## src/rtl/downscale_block.sv

```systemverilog
// Softmax downscale: buffers N FP32 samples, tracks the max, replays x_i - max.
// Optional `DOWNSCALE_MAX_OUT_EN adds downscale_max_o / downscale_max_valid_o.
module downscale_block #(
    parameter int N      = 10,
    parameter int ADDR_W = 4
) (
    input  logic        clock_i,
    input  logic        reset_n_i,
    input  logic [31:0] downscale_data_i,
    input  logic        downscale_data_valid_i,
    output logic        downscale_ready_o,
    output logic [31:0] downscale_data_o,
    output logic        downscale_data_valid_o,
`ifdef DOWNSCALE_MAX_OUT_EN
    output logic [31:0] downscale_max_o,
    output logic        downscale_max_valid_o,
`endif
    output logic        downscale_done_o
);

    typedef enum logic {COLLECT, EMIT} state_t;

    localparam logic [31:0]       NEG_INF = 32'hFF80_0000;
    localparam logic [ADDR_W-1:0] LAST    = ADDR_W'(N - 1);

    // Sign-magnitude order with +0 == -0
    function automatic logic fp_gt(input logic [31:0] a, input logic [31:0] b);
        logic az, bz;
        az = (a[30:0] == 31'd0);
        bz = (b[30:0] == 31'd0);
        if (az && bz)
            return 1'b0;
        if (a[31] != b[31])
            return b[31];
        if (!a[31])
            return a[30:0] > b[30:0];
        return a[30:0] < b[30:0];
    endfunction

    function automatic logic [4:0] lzc24(input logic [23:0] v);
        logic [4:0] n;
        n = 5'd24;
        for (int i = 0; i < 24; i++)
            if (v[i])
                n = 5'(23 - i);
        return n;
    endfunction

    state_t state_q, state_d;

    logic [31:0]       mem [N];
    logic [ADDR_W-1:0] wr_cnt;
    logic [ADDR_W-1:0] rd_cnt;
    logic              rd_busy;
    logic [31:0]       max_q, max_nxt;
    logic              accept, last_in;

    logic        rd_v, rd_last;
    logic [31:0] rd_x;

    logic        s1_v, s1_last, s1_sign, s1_sub;
    logic [7:0]  s1_exp;
    logic [23:0] s1_mb, s1_ms;

    assign accept  = downscale_data_valid_i && (state_q == COLLECT);
    assign last_in = accept && (wr_cnt == LAST);
    assign max_nxt = (accept && fp_gt(downscale_data_i, max_q))
                   ? downscale_data_i : max_q;

    always_ff @(posedge clock_i) begin
        if (!reset_n_i)
            state_q <= COLLECT;
        else
            state_q <= state_d;
    end

    always_comb begin
        state_d = state_q;
        unique case (state_q)
            COLLECT: if (last_in) state_d = EMIT;
            EMIT:    if (downscale_done_o) state_d = COLLECT;
            default: state_d = COLLECT;
        endcase
    end

    always_comb begin
        downscale_ready_o = (state_q == COLLECT);
    end

    always_ff @(posedge clock_i) begin
        if (accept)
            mem[wr_cnt] <= downscale_data_i;
    end

    always_ff @(posedge clock_i) begin
        if (!reset_n_i) begin
            wr_cnt  <= '0;
            rd_cnt  <= '0;
            rd_busy <= 1'b0;
            max_q   <= NEG_INF;
            rd_v    <= 1'b0;
            rd_last <= 1'b0;
            rd_x    <= '0;
        end else begin
            if (state_q == COLLECT) begin
                if (accept) begin
                    wr_cnt <= last_in ? '0 : wr_cnt + 1'b1;
                    max_q  <= max_nxt;
                end
                if (last_in) begin
                    rd_busy <= 1'b1;
                    rd_cnt  <= '0;
                end
            end else if (downscale_done_o) begin
                max_q <= NEG_INF;
            end
            rd_v <= rd_busy;
            if (rd_busy) begin
                rd_x    <= mem[rd_cnt];
                rd_last <= (rd_cnt == LAST);
                rd_cnt  <= rd_cnt + 1'b1;
                if (rd_cnt == LAST)
                    rd_busy <= 1'b0;
            end
        end
    end

    // Stage 1: x + (-max), order by magnitude, align the smaller operand
    logic [31:0] q_op;
    logic [7:0]  pe, qe, be, se, diff;
    logic [23:0] pm, qm, bm, sm, sm_sh;
    logic        p_ge, b_sign;

    always_comb begin
        q_op  = {~max_q[31], max_q[30:0]};
        pe    = rd_x[30:23];
        qe    = q_op[30:23];
        pm    = (pe == 8'd0) ? 24'd0 : {1'b1, rd_x[22:0]};
        qm    = (qe == 8'd0) ? 24'd0 : {1'b1, q_op[22:0]};
        p_ge  = {pe, pm} >= {qe, qm};
        be    = p_ge ? pe : qe;
        se    = p_ge ? qe : pe;
        bm    = p_ge ? pm : qm;
        sm    = p_ge ? qm : pm;
        b_sign = p_ge ? rd_x[31] : q_op[31];
        diff  = be - se;
        sm_sh = (diff >= 8'd24) ? 24'd0 : (sm >> diff);
    end

    always_ff @(posedge clock_i) begin
        if (!reset_n_i) begin
            s1_v    <= 1'b0;
            s1_last <= 1'b0;
            s1_sign <= 1'b0;
            s1_sub  <= 1'b0;
            s1_exp  <= '0;
            s1_mb   <= '0;
            s1_ms   <= '0;
        end else begin
            s1_v    <= rd_v;
            s1_last <= rd_last;
            s1_sign <= b_sign;
            s1_sub  <= rd_x[31] ^ q_op[31];
            s1_exp  <= be;
            s1_mb   <= bm;
            s1_ms   <= sm_sh;
        end
    end

    // Stage 2: add/sub magnitudes, normalise, flush underflow to +0
    logic [24:0]       sum;
    logic [4:0]        lz;
    logic [22:0]       frac;
    logic signed [9:0] exp10;
    logic [31:0]       res;

    always_comb begin
        sum   = s1_sub ? ({1'b0, s1_mb} - {1'b0, s1_ms})
                       : ({1'b0, s1_mb} + {1'b0, s1_ms});
        lz    = lzc24(sum[23:0]);
        frac  = 23'(sum[23:0] << lz);
        exp10 = $signed({2'b00, s1_exp}) - $signed({5'd0, lz});
        res   = 32'd0;
        if (sum[24])
            res = {s1_sign, s1_exp + 8'd1, sum[23:1]};
        else if (sum != 25'd0 && exp10 > 10'sd0)
            res = {s1_sign, exp10[7:0], frac};
    end

    always_ff @(posedge clock_i) begin
        if (!reset_n_i) begin
            downscale_data_o       <= '0;
            downscale_data_valid_o <= 1'b0;
            downscale_done_o       <= 1'b0;
        end else begin
            if (s1_v)
                downscale_data_o <= res;
            downscale_data_valid_o <= s1_v;
            downscale_done_o       <= s1_v && s1_last;
        end
    end

`ifdef DOWNSCALE_MAX_OUT_EN
    always_ff @(posedge clock_i) begin
        if (!reset_n_i) begin
            downscale_max_o       <= '0;
            downscale_max_valid_o <= 1'b0;
        end else begin
            downscale_max_valid_o <= last_in;
            if (last_in)
                downscale_max_o <= max_nxt;
        end
    end
`endif

endmodule

```

## config.mk

```make
export PLATFORM = asap7
export DESIGN_NAME = downscale_block
export DESIGN_NICKNAME = d
export VERILOG_FILES = /design/src/rtl/downscale_block.sv
export SDC_FILE = /design/constraint.sdc
export NUM_CORES = 1
export LEC_CHECK = 0
export BUFFER_PORTS_ARGS = -buffer_cell BUFx4_ASAP7_75t_R
export CELL_PAD_IN_SITES_DETAIL_PLACEMENT = 0
export CELL_PAD_IN_SITES_GLOBAL_PLACEMENT = 1
export CORE_UTILIZATION = 41
export CORNER = BC
export CTS_BUF_LIST = BUFx16f_ASAP7_75t_R
export DETAILED_ROUTE_END_ITERATION = 8
export PLACE_DENSITY = 0.69
export REMOVE_ABC_BUFFERS = 1
export SLEW_MARGIN = 40
export SYNTH_ARGS = -nofsm -noshare
export SYNTH_HDL_FRONTEND = slang
export SYNTH_SLANG_ARGS = --single-unit
```

## constraint.sdc

```tcl
# times in ps, capacitances in fF
create_clock -name clock_i -period 730 [get_ports clock_i]
set_input_delay 0 -clock clock_i [delete_from_list [all_inputs] [get_ports clock_i]]
set_output_delay 0 -clock clock_i [all_outputs]
set_load 3 [all_outputs]
```

==> results.json <==
{
  "antenna_left": 0,
  "mappedNetlistArea_um2": 461,
  "crit_path_max_delay_cell_type": "DFFHQNx1_ASAP7_75t_R",
  "number_of_instances_in_the_synthesized_netlist": 3842,
  "dr.first_iter.drc_count": 788,
  "crit_required_ps": 790,
  "clockRootBuffer": "BUFx16f_ASAP7_75t_R",
  "die_h_um": 35.5,
  "routed_wirelength_mm": 11.4,
  "detailedRoute.firstPassIterationCount": 5,
  "timing.fmax_mhz": 1450,
  "synth.top_cells.by_area": "DFFHQNx1_ASAP7_75t_R (31%), AO21x1_ASAP7_75t_R (9.5%), NOR2x1_ASAP7_75t_R (7.1%)",
  "use_m4": 0.0118,
  "power.internal_w": 0.00219,
  "asyncSetResetFlopFracSynth": 0,
  "portion_of_total_power_attributed_to_sequential_cells": 0.424,
  "power_frac_comb": 0.330,
  "total_number_of_clock_tree_sinks": 490,
  "finish.cell_count_without_fillers": 4205,
  "grt.total_usage": 0.104,
  "ys_top_cells_by_count": "AO21x1_ASAP7_75t_R (502), DFFHQNx1_ASAP7_75t_R (490), NOR2x1_ASAP7_75t_R (372)",
  "synthSimpleGateAreaFrac": 0.264,
  "grtUsagem3": 0.221,
  "postSynthAreaPerCell_um2": 0.120,
  "synth_seq_area_share": 0.310,
  "clock-skew-final_ps": 12.3,
  "worst_ep_arrival_time_ps": 748,
  "clock_tree_from_tritoncts": "done",
  "rows": 123,
  "swShare": 0.317,
  "yosys.area.top_type": "DFFHQNx1_ASAP7_75t_R",
  "final_max_slew_viol_count": 0,
  "place.port_buffers": 69,
  "pin_count": 70,
  "clk_latency_ps": 73,
  "grt_use_m2": 0.255,
  "aggregate_global_routing_overflow": 0,
  "timing.critical_path.to_type": "flip-flop",
  "num_vias": 34158,
  "synth_most_common_cell": "AO21x1_ASAP7_75t_R",
  "drive_above_1_share": 0.303,
  "busiest_layer": "M2",
  "cpMostUsedCell": "BUFx3_ASAP7_75t_R",
  "grt_setup_unrepaired": "false",
  "hpwl_mm": 7.72,
  "cp_max_fo": 17,
  "synth-warning-count": 1,
  "initial_utilization": 0.415,
  "htreeDepth": 1,
  "max_stage_delay_ps": 42,
  "p_leak_nw": 337,
  "postSynth.topFlopCell": "DFFHQNx1_ASAP7_75t_R",
  "postSynthRegisterBits": 490,
  "area_growth_pct": 5.83,
  "yosysTopAreaCellShare": 0.310,
  "hp-class": "in -> reg",
  "critical_path.startpoint_type": "flip-flop",
  "maximum_number_of_pins_on_one_net_before_global_route_repair": 71,
  "core_area_um2": 1110,
  "antenna_diode_instance_count": 0,
  "route.detailed.drc": 0,
  "min_period_over_period": 0.943,
  "net-switching-power_w": 0.00102,
  "drt-wirelength-per-cell_um": 2.70,
  "finalCriticalPeriod_ps": 688,
  "place_congestion": 0.599,
  "chipWidth_um": 35.5,
  "maxCapViolCount": 0,
  "grt_pass1_vias": 29463,
  "worst_slew_pin_slew_ps": 204,
  "max-vdd-ir-drop_mv": 2.90,
  "p_total_w": 0.00320,
  "pwr_density_cell_nw_per_um2": 6570,
  "post_synth_fa_ha_maj_area_fraction": 0.00702,
  "cts-resized-gates": 0,
  "floorplan.die_area_um2": 1260,
  "synth_comb_area_leader": "compound AO/OA/AOI/OAI gates",
  "cts_made_buffers": 28,
  "post_synth_xor_area_fraction": 0.0436,
  "critPathKind": "reg -> reg",
  "run_status": "complete, no violations",
  "finish.net_count": 3915,
  "ys_types": 53,
  "wire_length_of_the_first_global_routing_pass_mm": 16.9,
  "synth-compound-area-share": 0.292,
  "placedCellCount": 3973,
  "relSlewSlack": 0.363,
  "cts.reportedPaths.clkPinSlew_ps": 16,
  "fillers": 5727,
  "report.final.hold_viol_count": 0,
  "clockPowerShare": 0.246,
  "setup_viol": 0,
  "route.detailed.vias_per_inst": 8.12,
  "cts_buffer_depth": 3
}
cell families (layout without fill, tap and decap cells):
family,after synthesis,in the layout
XOR/XNOR,125,125
flip-flops,490,490
AND/OR/NAND/NOR,1341,1341
AO/OA/AOI/OAI,1214,1214
buffers and inverters,649,704
adder cells (fa/ha/maj),23,23
timing repair:
item,CTS,global route
hold endpoints to repair,363,0
setup buffers,2,0
hold buffers,175,0
endpoints found under the setup margin,28,0
state kept, by name, summed over array words and instances (netlist names), 4 cells and up:
register,count
downscale_data_o,32
max_q,32
mem,320
rd_cnt,4
rd_x,32
s1_exp,8
s1_mb,24
s1_ms,24
wr_cnt,4
power by group through the flow:
stage	logic [W]	clock network, W	registers (W)
global route	0.00110	0.000826	0.00137
CTS	0.00105	0.000798	0.00136
detailed placement	0.00101	0	0.00139
global placement	0.00101	0	0.00139
finish	0.00106	0.000789	0.00136
floorplan	0.000886	0	0.00139
cell type report:
cell class,instances,area [um2],share of cell area
timing repair buffer,329,29.2,0.0598
clock inverter,21,3.22,0.00660
multi-input combinational,2703,280,0.574
inverter,325,14.2,0.0292
clock buffer,29,9.30,0.0191
sequential,490,143,0.293
tap,308,8.98,0.0184
metrics by stage:
stage                     worst slack [ps]  hold WS (ps)  instance area (um2)   util  TNS, ps
after floorplan                       -450         -4.28                  437      -   -19400
after global placement               -11.9          30.8                  460  0.414     -241
after detailed placement             -15.9          31.0                  461  0.415     -346
after CTS                             45.6         0.593                  487  0.438        0
after global routing                  20.3          7.34                  488  0.439        0
final                                 41.9          6.15                  488  0.439        0
metal layers:
metal  routed length [um]  up-vias
M7                      0        -
M6                      0        0
M1                      -    13405
M5                    206        0
M3                   5670     1411
M2                   4890    19203
M4                    608      139
cells in the final DEF (no fill, tap or decap), drive strengths merged, types with 6 or more instances in the layout:
| master | instances |
|---|---|
| NAND3 | 9 |
| AOI22 | 17 |
| OAI22 | 14 |
| OAI21 | 31 |
| OA22 | 9 |
| NOR2 | 373 |
| OA211 | 248 |
| AO32 | 77 |
| DFFHQN | 490 |
| BUF | 358 |
| OR4 | 30 |
| AOI211 | 19 |
| CKINVDC | 6 |
| AO31 | 12 |
| NAND2 | 297 |
| OA21 | 111 |
| AND3 | 150 |
| XNOR2 | 79 |
| OR5 | 7 |
| OR3 | 173 |
| AND2 | 189 |
| AOI21 | 51 |
| AND5 | 19 |
| XOR2 | 46 |
| AND4 | 41 |
| AO211 | 10 |
| AOI221 | 6 |
| AO22 | 47 |
| MAJ | 20 |
| NOR3 | 13 |
| AO21 | 504 |
| OR2 | 40 |
| INV | 340 |
| OA31 | 14 |
| AO221 | 32 |
path summary, 6_finish.rpt:
path | from | end | slack [ps] | depth (start not counted)
max | s1_ms[3]$_SDFF_PP0_ | downscale_data_o[16]$_SDFFE_PN0P_ | 42 | 28
min | reset_n_i | s1_mb[20]$_SDFF_PN0_ | 6 | 5
max reg2reg | s1_ms[3]$_SDFF_PP0_ | downscale_data_o[16]$_SDFFE_PN0P_ | 42 | 28
min reg2reg | rd_v$_SDFF_PN0_ | s1_v$_SDFF_PN0_ | 34 | 1
critical path: cells and delay by family, from the launching register on:
family	cells	cell delay, ps
and+or+nand+nor	8	199
AOI/OAI and AO/OA	7	151
buffers and inverters	6	105
adders and majority gates	4	98
xor gates and xnor gates	3	70
DFF	1	42
No activity file was read; power rests on OpenSTA's default activity.
